==> src/rtl/imem_program_loader.sv <==
// imem_program_loader: streams a byte image (header N, then 4*N little-endian data bytes) into instruction memory.
// Define CHECKSUM_EN to require a trailing XOR-of-data byte before the core is released from reset.
module imem_program_loader #(
    parameter int DEPTH  = 32,
    parameter int ADDR_W = 5
) (
    input  logic              clk,
    input  logic              reset,
    input  logic              start,
    input  logic              byte_valid,
    input  logic [7:0]        byte_data,
    output logic              byte_ready,
    output logic              imem_we,
    output logic [ADDR_W-1:0] imem_addr,
    output logic [31:0]       imem_wdata,
    output logic              cpu_reset,
    output logic              done,
    output logic              error
);
    localparam int CNT_W = $clog2(DEPTH + 1);

    typedef enum logic [2:0] {
        S_IDLE   = 3'd0,
        S_HEADER = 3'd1,
        S_DATA   = 3'd2,
        S_WRITE  = 3'd3,
`ifdef CHECKSUM_EN
        S_CHK    = 3'd4,
`endif
        S_DONE   = 3'd5,
        S_ERR    = 3'd6
    } state_t;

    state_t            r_state;
    state_t            w_next;
    logic [CNT_W-1:0]  r_len;
    logic [CNT_W-1:0]  r_word_cnt;
    logic [1:0]        r_idx;
    logic [23:0]       r_asm;
    logic [ADDR_W-1:0] r_imem_addr;
    logic [31:0]       r_imem_wdata;
    logic              w_fire;
    logic              w_hdr_bad;
    logic              w_last_word;
`ifdef CHECKSUM_EN
    logic [7:0]        r_xor;
`endif

    assign w_fire      = byte_valid & byte_ready;
    assign w_hdr_bad   = (byte_data == 8'd0) || ({24'd0, byte_data} > 32'(DEPTH));
    assign w_last_word = (r_word_cnt + CNT_W'(1)) == r_len;
    assign imem_addr   = r_imem_addr;
    assign imem_wdata  = r_imem_wdata;

    // NOTE: sequential state uses non-blocking (<=) so every register samples pre-edge values.
    always_ff @(posedge clk) begin
        if (reset) r_state <= S_IDLE;
        else       r_state <= w_next;
    end

    // NOTE: w_next is defaulted before the case so no path leaves it unassigned (no latch).
    always_comb begin
        w_next = r_state;
        case (r_state)
            S_IDLE:   if (start) w_next = S_HEADER;
            S_HEADER: if (w_fire) w_next = w_hdr_bad ? S_ERR : S_DATA;
            S_DATA:   if (w_fire && r_idx == 2'd3) w_next = S_WRITE;
            S_WRITE: begin
                if (!w_last_word) w_next = S_DATA;
`ifdef CHECKSUM_EN
                else              w_next = S_CHK;
`else
                else              w_next = S_DONE;
`endif
            end
`ifdef CHECKSUM_EN
            S_CHK:    if (w_fire) w_next = (byte_data == r_xor) ? S_DONE : S_ERR;
`endif
            S_DONE, S_ERR: if (start) w_next = S_HEADER;
            default:  w_next = S_IDLE;
        endcase
    end

    always_comb begin
        byte_ready = 1'b0;
        imem_we    = 1'b0;
        cpu_reset  = 1'b1;
        done       = 1'b0;
        error      = 1'b0;
        case (r_state)
            S_HEADER: byte_ready = 1'b1;
            S_DATA:   byte_ready = 1'b1;
`ifdef CHECKSUM_EN
            S_CHK:    byte_ready = 1'b1;
`endif
            S_WRITE:  imem_we    = 1'b1;
            S_DONE: begin
                done      = 1'b1;
                cpu_reset = 1'b0;
            end
            S_ERR:    error      = 1'b1;
            default:  ;
        endcase
    end

    // Bytes shift in from the top so after three bytes r_asm holds {b2, b1, b0}.
    always_ff @(posedge clk) begin
        if (reset) begin
            r_len        <= '0;
            r_word_cnt   <= '0;
            r_idx        <= '0;
            r_asm        <= '0;
            r_imem_addr  <= '0;
            r_imem_wdata <= '0;
        end else begin
            if (r_state == S_HEADER && w_fire) begin
                r_len      <= CNT_W'(byte_data);
                r_word_cnt <= '0;
                r_idx      <= '0;
            end
            if (r_state == S_DATA && w_fire) begin
                r_idx <= r_idx + 2'd1;
                r_asm <= {byte_data, r_asm[23:8]};
                if (r_idx == 2'd3) begin
                    r_imem_addr  <= ADDR_W'(r_word_cnt);
                    r_imem_wdata <= {byte_data, r_asm};
                end
            end
            if (r_state == S_WRITE) r_word_cnt <= r_word_cnt + CNT_W'(1);
        end
    end

`ifdef CHECKSUM_EN
    always_ff @(posedge clk) begin
        if (reset || (w_next == S_HEADER && r_state != S_HEADER)) r_xor <= '0;
        else if (r_state == S_DATA && w_fire)                     r_xor <= r_xor ^ byte_data;
    end
`endif
endmodule

==> config.mk <==
export PLATFORM = ihp-sg13g2
export DESIGN_NAME = imem_program_loader
export DESIGN_NICKNAME = d
export VERILOG_FILES = /design/src/rtl/imem_program_loader.sv
export SDC_FILE = /design/constraint.sdc
export NUM_CORES = 1
export LEC_CHECK = 0
export ABC_AREA = 1
export BUFFER_PORTS_ARGS = -buffer_cell sg13g2_buf_4
export CELL_PAD_IN_SITES_DETAIL_PLACEMENT = 1
export CELL_PAD_IN_SITES_GLOBAL_PLACEMENT = 1
export CORE_MARGIN = 35
export CORE_UTILIZATION = 45
export CTS_CLUSTER_SIZE = 7
export DETAILED_ROUTE_END_ITERATION = 12
export GPL_TIMING_DRIVEN = 0
export PLACE_DENSITY_LB_ADDON = 0.1
export SLEW_MARGIN = 30
export SYNTH_ARGS = -nofsm -noshare
export SYNTH_HDL_FRONTEND = slang
export SYNTH_SLANG_ARGS = --single-unit
==> constraint.sdc <==
create_clock -name clk -period 1.29 [get_ports clk]
set_input_delay 0.0645 -clock clk [delete_from_list [all_inputs] [get_ports clk]]
set_output_delay 0.0645 -clock clk [all_outputs]
set_load 0.01 [all_outputs]
### Word-level counts from Yosys, hierarchy flattened

Index checks and enable logic that the tools add are counted.

* add/sub/neg operators: 2
* bitwise gates (word level): 1
* order comparisons: 1
* mux-type cells: 15
* equal/unequal tests: 10
* reduce and logical (&&, ||, !) cells: 12

Operators by type and width (count)
* 2-to-1 mux 3 bit: 5
* 2-to-1 mux 6 bit: 2
* one-hot mux 3 bit (4 select lines): 1
* greater-than comparator 8 x 6 -> 1 bit, second input constant: 1
* zero test 8 bit: 1
* adder 6 x 1 -> 6 bit, second input constant: 1
* equality test 3 x 2 -> 1 bit, second input constant: 2
* equality test 3 bit, second input constant: 2
* equality test 6 bit: 1
* 2-to-1 mux 1 bit: 5
* 2-to-1 mux 2 bit: 2
* inequality test 2 bit, second input constant: 2
* nonzero test 2 bit: 2
* equality test 3 x 1 -> 1 bit, second input constant: 1
* logical AND 1 bit: 3
* zero test 3 bit: 1
* AND reduction 3 bit: 1
* OR reduction 3 bit: 1
* adder 2 x 1 -> 2 bit, second input constant: 1
* equality test 2 bit, second input constant: 1
* inequality test 2 x 1 -> 1 bit, second input constant: 1
* AND reduction 2 bit: 1
* OR reduction 2 bit: 1
* bitwise AND 1 bit: 1
* logical OR 1 bit: 1

* flip-flop bits (word level): 78
* output and inout port bits: 42
* word-level logic and storage cells: 48
* input port bits: 12

### Logic depth before layout (Yosys ltp)

Gate-level depths: netlist of the first run.

* word-level depth: 7
* gate-level depth with buffers: 12
* depth with buffers taken out: 11

### Worst setup path before layout of the first run

OpenSTA, ideal clock, no wires.

* path type: flip-flop to flip-flop
* start point: register r_word_cnt[0]
* end point: register r_state[0]
* data required time: 1.166 ns
* path buffers: 1
* path slack: 0.222 ns
* arrival time: 0.944 ns
* cell stages (with the launch flop): 10
* setup time: 0.124 ns
* path through: dfrbpq_1 > buf_16 > nand3_1 > nor2_2 > nand2_2 > nand2_2 > nand3_1 > nand2_2 > nand3_1 > a21oi_1

* word-level cells in the longest chain between the ends: 4

Ends and longest elaborated chain
* start, declared: RTL line 37 `logic [CNT_W-1:0] r_word_cnt;`
* start signal, assigned: RTL line 129 `if (r_state == S_WRITE) r_word_cnt <= r_word_cnt + CNT_W'(1);`
* adder 6 x 1 -> 6 bit: RTL line 51 `assign w_last_word = (r_word_cnt + CNT_W'(1)) == r_len;`
* equality test 6 bit: RTL line 51
* 2-to-1 mux 3 bit: RTL line 69 `if (!w_last_word) w_next = S_DATA;`
* one-hot mux 3 bit (4 select lines): RTL line 64 `case (r_state)`
* end signal, assigned: RTL line 58 `else r_state <= w_next;`
* end, declared: RTL line 34 `state_t r_state;`

Every way passes these cells.
A chain may end at the register's enable or synchronous reset.

### Final worst setup path of the first run

* start point: register r_word_cnt[0]
* end point: register r_state[2]

Same word-level chain as after synthesis.

==> impl_metrics.ini, run 1 <==
[route]
dr.pass1.iters = 4
vias = 3204
wire_per_inst_um = 24.9
antenna_left = 0
drc = 0
vias_per_cell = 5.27
drtIter0Drc = 92
wl_mm = 15.2

[sta]
worst_pin_slew_ns = 0.256
rsz0062_at_grt = true
drv_fanout = 1
setup_viol = 0
max_freq_ghz = 0.809
drv_slew = 0
hold_viol_final = 0
tns_ns = 0
skew_ns = 0.00553
final.min_clock_period_ns = 1.24
period_share_pct = 95.8
slew_headroom_pct = 89.8

[floorplan]
die_area_sq_mm = 0.0364
nWellTaps = 0
die_w_um = 191
row_count = 31
ioPinCount = 54
coreArea_sq_mm = 0.0141
start_util_pct = 46.6
die_h_um = 191

[cells_and_area]
drive_gt1_share_pct = 19.1
fillers = 936
antenna_cells = 0
layout.nets = 620
final_area_sq_mm = 0.00888
areaGrowthSynthToFinish_pct = 35.1
fin_util_pct = 62.9

[worst_setup_path]
critPathMaxFanout = 8
worstSetupPathType = reg2reg
worstSetupStartpointType = flip-flop
cp.required_ns = 1.49
critPathSlowestCell = dfrbpq_2
r2r_setup_slack_ns = 0.05
path_cells = buf_16 -> buf_8 -> nand4_1 -> buf_1 -> nand2_2 -> nand2_2 -> nand2_2 -> nand2_2 -> nor2_2 -> nand3_1 -> a21oi_1
critPathMostFrequentCell = nand2_2
endpoint_kind = flip-flop
crit_family = simple AND/OR/NAND/NOR gates
crit_buf_inv = 3
cp.arrival_ns = 1.44
max_stage_delay_ns = 0.20

[synth]
synth_top_area_share_pct = 58.1
ys.flop_type = dfrbpq_1
yosys_warnings = 1
synth.most_common_cell = a21oi_1
ys_top_cells_by_area = dfrbpq_1 58%, a21oi_1 11%, o21ai_1 10%, inv_1 6.5%, nand2_1 3.6%
yosysSeqAreaShare_pct = 58.1
post-synth-top-area-cell = dfrbpq_1
syn_area_sq_mm = 0.00657
synthCells = 411
synth_seq_cells = 78
ys_types = 25
synth_area_per_cell_sq_um = 16.0
synth_common_cells = 82 x a21oi_1, 79 x inv_1, 78 x dfrbpq_1

[clocking]
cts_max_level = 4
cts.path.max_buffers = 2
clock-sinks = 78
insertion_delay_ns = 0.33
tritoncts = built
cts_buffers = 17
cts-root-buf = buf_4
clk_pin_slew_worst_paths_ns = 0.03

[status]
status = complete, but fails checks
violations = max-fanout violations

[pwr]
p_per_area_mw_per_mm2 = 668
leakage_nw = 322
peakVddDrop_mv = 8.01

[place]
place_hpwl_mm = 11.8
placed_area_sq_mm = 0.00808
place.port_buffers = 53
place.gp.congestion = 0.503

[grt]
antenna_found_initial = 0
grt_pass1_wl_mm = 23.3
track_usage_pct = 5.60
grt_pass1_vias = 3442
grt_max_degree = 17
overflow = 0

[run]
maxCapViolCount = 0

[hold_path]
hp-class = in2reg
power by group:
| group | total [mW] | internal [mW] | switching [mW] |
|---|---|---|---|
| logic | 0.713 | 0.284 | 0.429 |
| registers | 3.66 | 3.55 | 0.103 |
| clock network | 1.56 | 0.938 | 0.626 |
worst register-to-register path, stage by stage, from the launching register on:
cell and delay, ns:
dfrbpq_2 0.20, buf_16 0.07, buf_8 0.07, nand4_1 0.14, buf_1 0.13, nand2_2 0.04, nand2_2 0.05, nand2_2 0.04
nand2_2 0.06, nor2_2 0.07, nand3_1 0.13, a21oi_1 0.11
repair_timing:
item                                    4_1_cts  5_1_grt
pin swaps                                     4       12
gates cloned                                  0        0
hold buffers                                 10        0
resized for setup                            16       19
setup buffers                                 6       11
endpoints found under the setup margin       45       39
endpoints found under the hold margin        28        0
worst paths after layout:
kind	cells after the start	endpoint	from
worst max-delay path	11	r_state[2]	r_word_cnt[0]
worst min-delay path	5	r_idx[1]	byte_valid
worst max register to register	11	r_state[2]	r_word_cnt[0]
worst min register to register	2	imem_wdata[0]	imem_wdata[0]
flip-flops by register name, summed over array words and instances, names as in the netlist:
register	count
r_state	3
r_asm	24
r_len	6
r_idx	2
imem_addr	5
imem_wdata	32
r_word_cnt	6
through the flow:
| stage | setup WS (ns) | hold slack, ns | power, mW | cells |
|---|---|---|---|---|
| 2_1_floorplan | 0.222 | 0.117 | 4.06 | 488 |
| 4_1_cts | -0.00204 | 0.0346 | 5.91 | 600 |
| 5_1_grt | -0.0552 | 0.0213 | 6.17 | 608 |
| 3_3_place_gp | 0.0453 | 0.213 | 4.25 | 541 |
| 3_5_place_dp | -0.340 | 0.215 | 4.30 | 565 |
| 6_report | 0.0537 | 0.0245 | 5.93 | 608 |
final cells by class:
cell class | instances | area, sq um | area share (%)
buffer | 22 | 245 | 2.76
clock buffer | 17 | 392 | 4.41
clock inverter | 2 | 10.9 | 0.123
inverter | 80 | 443 | 4.98
multi-input combinational | 229 | 2100 | 23.6
sequential | 78 | 3830 | 43.1
tie | 78 | 566 | 6.37
timing repair buffer | 102 | 1300 | 14.6
metal layers:
layer   track usage (%)  routed length [um]  vias to the layer above
Metal1                -                   -                     1719
Metal2             14.3                8610                     1450
Metal3             8.69                6400                       35
Metal4                0                 152                        0
Metal5                0                   0                        -
kinds of logic (layout without fill, tap and decap cells):
group	after synthesis	count (layout)	share of synthesized area [%]
other	1	78	0.110
DFF	78	78	58.1
and+or+nand+nor	70	70	9.27
xor gates and xnor gates	2	2	0.442
buffers and inverters	103	223	10.4
AOI/OAI and AO/OA	157	157	21.7
cells in the final DEF (no fill, tap or decap), drive strengths merged:
master       instances
buf                131
a21oi               82
inv                 82
tiehi               78
dfrbpq              78
o21ai               75
nand2               37
nand3               14
dlygate4sd3         10
nor3                 5
nor2                 5
nand2b               4
nand3b               2
nand4                1
xnor2                1
xor2                 1
nor2b                1
or2                  1
No activity file was read; power rests on OpenSTA's default activity.
==> inputs of run 2 (changes only) <==
--- a/config.mk
+++ b/config.mk
@@ -15,6 +15,7 @@
 export DETAILED_ROUTE_END_ITERATION = 12
 export GPL_TIMING_DRIVEN = 0
 export PLACE_DENSITY_LB_ADDON = 0.1
+export SETUP_SLACK_MARGIN = 0.5
 export SLEW_MARGIN = 30
 export SYNTH_ARGS = -nofsm -noshare
 export SYNTH_HDL_FRONTEND = slang
==> run 2 against run 1 <==
  * The flow finishes with violations (max-fanout violations, negative setup slack)
  * First-iteration DRC count grew to 3.2 times the previous value
  * Sequential cell count is the same
  * Clock-buffer cell count grew 12
  * Total power grew 17%
  * Clock power grew 15%
  * Core utilization grew 15 points
  * Critical endpoint unchanged
  * Highest routed layer unchanged
==> impl_metrics.ini, run 2 (synthesis gave the netlist of run 1 again) <==
[worst_setup_path]
r2r-end = r_state[2]
cp.depth = 8
worstSetupStartpointType = flip-flop
worstSetupPathType = reg2reg
critPathSlowestCell = dfrbpq_1
critPathMostFrequentCell = nand2_2
crit_family = simple AND/OR/NAND/NOR gates
r2r_setup_slack_ns = -0.20
critPathMaxFanout = 7
endpoint_kind = flip-flop
max_stage_delay_ns = 0.28
path_cells = nand3_1 -> nor2_2 -> nand3b_1 -> nand2_2 -> nand2_2 -> nand2_2 -> nand3_1 -> a21oi_1
cp.arrival_ns = 1.71
crit_buf_inv = 0
r2r_start = r_word_cnt[1]
r2r.worst_path.cells = 8
cp.required_ns = 1.50

[sta]
tns_ns = -1.15
skew_ns = 0.0111
worst_slack_ns = -0.205
drv_fanout = 1
rsz0062_at_grt = true
setup_viol = 27
drv_slew = 0
max_freq_ghz = 0.669
final.min_clock_period_ns = 1.49
slew_headroom_pct = 88.4
period_share_pct = 116
worst_pin_slew_ns = 0.291
hold_viol_final = 0

[floorplan]
die_h_um = 191
die_w_um = 191
coreArea_sq_mm = 0.0141
die_area_sq_mm = 0.0364
start_util_pct = 46.6
ioPinCount = 54
nWellTaps = 0
row_count = 31

[grt]
antenna_found_initial = 0
grt_max_degree = 17
grt_pass1_vias = 4062
overflow = 0
grt_pass1_wl_mm = 31.9
track_usage_pct = 7.86

[pwr]
leakage_nw = 219
p_per_area_mw_per_mm2 = 633
peakVddDrop_mv = 8.23

[place]
dp.cells = 565
place.port_buffers = 53
place.gp.congestion = 0.512
placed_area_sq_mm = 0.00828
place_hpwl_mm = 11.9

[cells_and_area]
largest_reg_flops = 32
final_common_cell = tiehi
layout.nets = 671
final_area_sq_mm = 0.0110
antenna_cells = 0
finalNonFillerCells = 671
areaGrowthSynthToFinish_pct = 66.8
layout_common_cells = 78 x tiehi, 76 x inv_1, 75 x o21ai_1, 73 x dfrbpq_1, 60 x buf_1
drive_gt1_share_pct = 31.1

[status]
violations = max-fanout violations, negative setup slack
status = complete, but fails checks

[route]
drc = 0
antenna_left = 0
wl_mm = 25.5
vias = 4228
vias_per_cell = 6.30
drtIter0Drc = 298
wire_per_inst_um = 38.1
dr.pass1.iters = 4

[clocking]
insertion_delay_ns = 0.35
clock-sinks = 78
cts_buffers = 17
cts.path.max_buffers = 2
clk_pin_slew_worst_paths_ns = 0.04
cts_max_level = 4
tritoncts = built
cts-root-buf = buf_4

[run]
maxCapViolCount = 0

[hold_path]
worstHoldEndpoint = imem_wdata[7]
hp-class = in2reg
hold_path_depth = 4
holdCritStartpoint = reset
[run 2: cell types whose count changed in the layout (fill, tap and decap cells not counted), moves of 5 or more]
cell     delta
a21oi_1    -40
a21oi_2    +40
buf_1      +21
buf_16     +27
buf_4       -9
buf_8      +25
nand2_1     -5
nand2_2     +5
[run 2: per-stage QoR]
stage	hold WS, ns	util (%)	power, mW	worst slack (ns)
after floorplan	0.117	-	4.11	0.241
after detailed placement	0.225	58.7	4.36	-0.463
after global placement	0.216	57.4	4.30	0.0799
after CTS	0.00457	73.8	6.55	-0.0214
after global routing	0.00393	77.7	7.13	-0.276
final	0.0260	77.7	6.94	-0.205
[run 2: worst max-delay path by stage]
stage                              from              to  slack, ns
final                     r_word_cnt[1]      r_state[2]      -0.20
after global routing      r_word_cnt[1]      r_state[2]      -0.28
after CTS                 r_word_cnt[0]      r_state[0]      -0.02
after detailed placement     r_state[1]   imem_wdata[0]      -0.46
after global placement       r_state[1]  imem_wdata[22]       0.08
after floorplan           r_word_cnt[0]      r_state[0]       0.24
[run 2: final cells by class]
class,instances,area [sq um]
flip-flops and latches,78,3830
fillers,826,3150
repair buffers,152,2640
multi-input cells,229,2340
plain buffers,23,631
tie cells,78,566
clock buffers,29,479
inverters,80,472
clock inverters,2,10.9
[run 2: worst min-delay path, cell delays in order]
cell and delay [ns]:
buf_4 0.07, inv_1 0.09, o21ai_1 0.08, a21oi_2 0.04
[run 2: metal layers]
| layer | up-vias | GRT usage [%] | wire length [um] |
|---|---|---|---|
| Metal5 | - | 0 | 0 |
| Metal4 | 0 | 0.453 | 2430 |
| Metal3 | 285 | 10.9 | 9600 |
| Metal2 | 2100 | 21.3 | 13500 |
| Metal1 | 1843 | - | - |
[run 2: timing repair]
| action | 4_1_cts | 5_1_grt |
|---|---|---|
| cloned | 0 | 0 |
| pin swaps | 33 | 33 |
| hold buffers | 9 | 0 |
| endpoints found under the hold margin | 27 | 0 |
| resized for setup | 147 | 44 |
| endpoints found under the setup margin | 83 | 84 |
| setup buffers | 39 | 27 |
[run 2: power by group]
part / total (mW) / internal (mW) / switching (mW)
Clock: 1.80 / 1.05 / 0.749
Sequential: 3.68 / 3.55 / 0.127
Combinational: 1.47 / 0.729 / 0.739
==> inputs of run 3 (changes only) <==
--- a/config.mk
+++ b/config.mk
@@ -14,7 +14,7 @@
 export CTS_CLUSTER_SIZE = 7
 export DETAILED_ROUTE_END_ITERATION = 12
 export GPL_TIMING_DRIVEN = 0
-export PLACE_DENSITY_LB_ADDON = 0.1
+export PLACE_DENSITY = 0.78
 export SETUP_SLACK_MARGIN = 0.5
 export SLEW_MARGIN = 30
 export SYNTH_ARGS = -nofsm -noshare
==> run 3 against run 2 <==
  * The flow still finishes with violations (max-fanout violations, negative setup slack)
  * Fmax increased by 9.8%
  * Routed wire length fell by 0.90%
  * Non-clock buffer count down 8
  * Core utilization shrank 0.76 points
  * Combinational power is essentially flat
  * Worst setup slack improved by 0.13 ns
  * Global-route usage decreased by 0.79 points
  * Critical path type unchanged
  * Critical endpoint unchanged
  * Largest cell class unchanged
==> impl_metrics.ini, run 3 (synthesis gave the netlist of run 1 again) <==
[status]
status = complete, but fails checks
violations = max-fanout violations, negative setup slack

[worst_setup_path]
path_cells = buf_16 -> nand3_1 -> nor2_2 -> nand2_2 -> nand2_2 -> nand3_1 -> nand2_2 -> nand3_1 -> a21oi_2
max_stage_delay_ns = 0.22
worstSetupPathType = reg2reg
critPathMaxFanout = 5
endpoint_kind = flip-flop
crit_buf_inv = 1
cp.required_ns = 1.50
worstSetupStartpointType = flip-flop
crit_family = simple AND/OR/NAND/NOR gates
cp.arrival_ns = 1.57
critPathSlowestCell = nand3_1

[cells_and_area]
final_common_cell = tiehi
multi_input_area_sq_mm = 0.00233
largest_reg_flops = 32
layout.nets = 663
fin_util_pct = 76.9
fillers = 821
drive_gt1_share_pct = 30.8
finalNonFillerCells = 663
layout_common_cells = 78 x tiehi, 76 x inv_1, 75 x o21ai_1, 72 x dfrbpq_1, 56 x buf_1
antenna_cells = 0
seq_area_sq_mm = 0.00383
areaGrowthSynthToFinish_pct = 65.2

[run]
maxCapViolCount = 0

[pwr]
leakage_nw = 229
p_per_area_mw_per_mm2 = 644
p_total_mw = 6.99
peakVddDrop_mv = 10.2

[place]
dp.cells = 565
place_hpwl_mm = 11.7
place.gp.congestion = 0.511
place_ws_ns = -0.493
place.port_buffers = 53

[floorplan]
row_count = 31
start_util_pct = 46.6
nWellTaps = 0
ioPinCount = 54
coreArea_sq_mm = 0.0141
die_area_sq_mm = 0.0364
die_h_um = 191
die_w_um = 191

[route]
drc = 0
dr.pass1.iters = 4
drtIter0Drc = 303
antenna_left = 0
wl_mm = 25.3
vias_per_cell = 6.24
wire_per_inst_um = 38.2
vias = 4134

[grt]
track_usage_pct = 7.07
grt_pass1_wl_mm = 28.9
metal3_usage_pct = 10.1
overflow = 0
use_metal4_pct = 0.119
grt_max_degree = 17
antenna_found_initial = 0
grt_pass1_vias = 3813
metal2_usage_pct = 19.0
busiest_layer = Metal2

[sta]
max_freq_ghz = 0.735
final.min_clock_period_ns = 1.36
skew_ns = 0.0120
drv_fanout = 1
drv_slew = 0
setup_viol = 15
period_share_pct = 105
tns_ns = -0.423
worst_pin_slew_ns = 0.268
rsz0062_at_grt = true
hold_viol_final = 0
slew_headroom_pct = 89.3
worst_slack_ns = -0.0706

[clocking]
clock-sinks = 78
clk_pin_slew_worst_paths_ns = 0.04
cts.path.max_buffers = 2
insertion_delay_ns = 0.34
cts-root-buf = buf_4
tritoncts = built
cts_max_level = 4
cts_buffers = 17

[hold_path]
hp-class = in2reg
## run 3: cell types whose count changed in the layout (fill, tap and decap cells not counted), sizes merged
cell | before | now
buf | 195 | 187
## run 3: what timing repair did
action                                  in CTS  in global routing
hold endpoints to repair                    27                  0
gates cloned                                 0                  0
endpoints found under the setup margin      83                 83
pin swaps                                   37                 34
resized for setup                          116                 67
hold buffers                                 9                  0
setup buffers                               37                 21
## run 3: tightest hold or removal path, delay by kind of cell
kind | cells | cell delay, ns
AOI/OAI and AO/OA | 2 | 0.13
buffers and inverters | 2 | 0.15
## run 3: final timing paths
kind                                    start            end  slack, ns  cells after the start
worst max-delay path            r_word_cnt[0]     r_state[2]      -0.07                      9
worst min-delay path                    reset  imem_wdata[7]       0.04                      4
worst max register to register  r_word_cnt[0]     r_state[2]      -0.07                      9
worst min register to register       r_asm[1]       r_asm[1]       0.30                      2
## run 3: layout make-up
class	instances	area share, %
clock buffer	29	4.41
buffer	23	5.68
tie	78	5.21
multi-input combinational	229	21.4
sequential	78	35.3
clock inverter	2	0.100
timing repair buffer	144	23.6
inverter	80	4.34
## run 3: per-layer routing
layer / wire length [um] / vias up
Metal1: - / 1824
Metal2: 13700 / 2096
Metal3: 9400 / 206
Metal4: 2120 / 8
Metal5: 91 / -
## run 3: report_power, final
part / switching (mW) / internal, mW
clock network: 0.792 / 1.04
registers: 0.128 / 3.55
logic: 0.741 / 0.733
## run 3: through the flow
step,hold WS (ns),area (sq um)
6_report,0.0358,10900
5_1_grt,0.0297,10900
4_1_cts,0.00428,10100
3_5_place_dp,0.218,8280
3_3_place_gp,0.216,8110
2_1_floorplan,0.117,7340
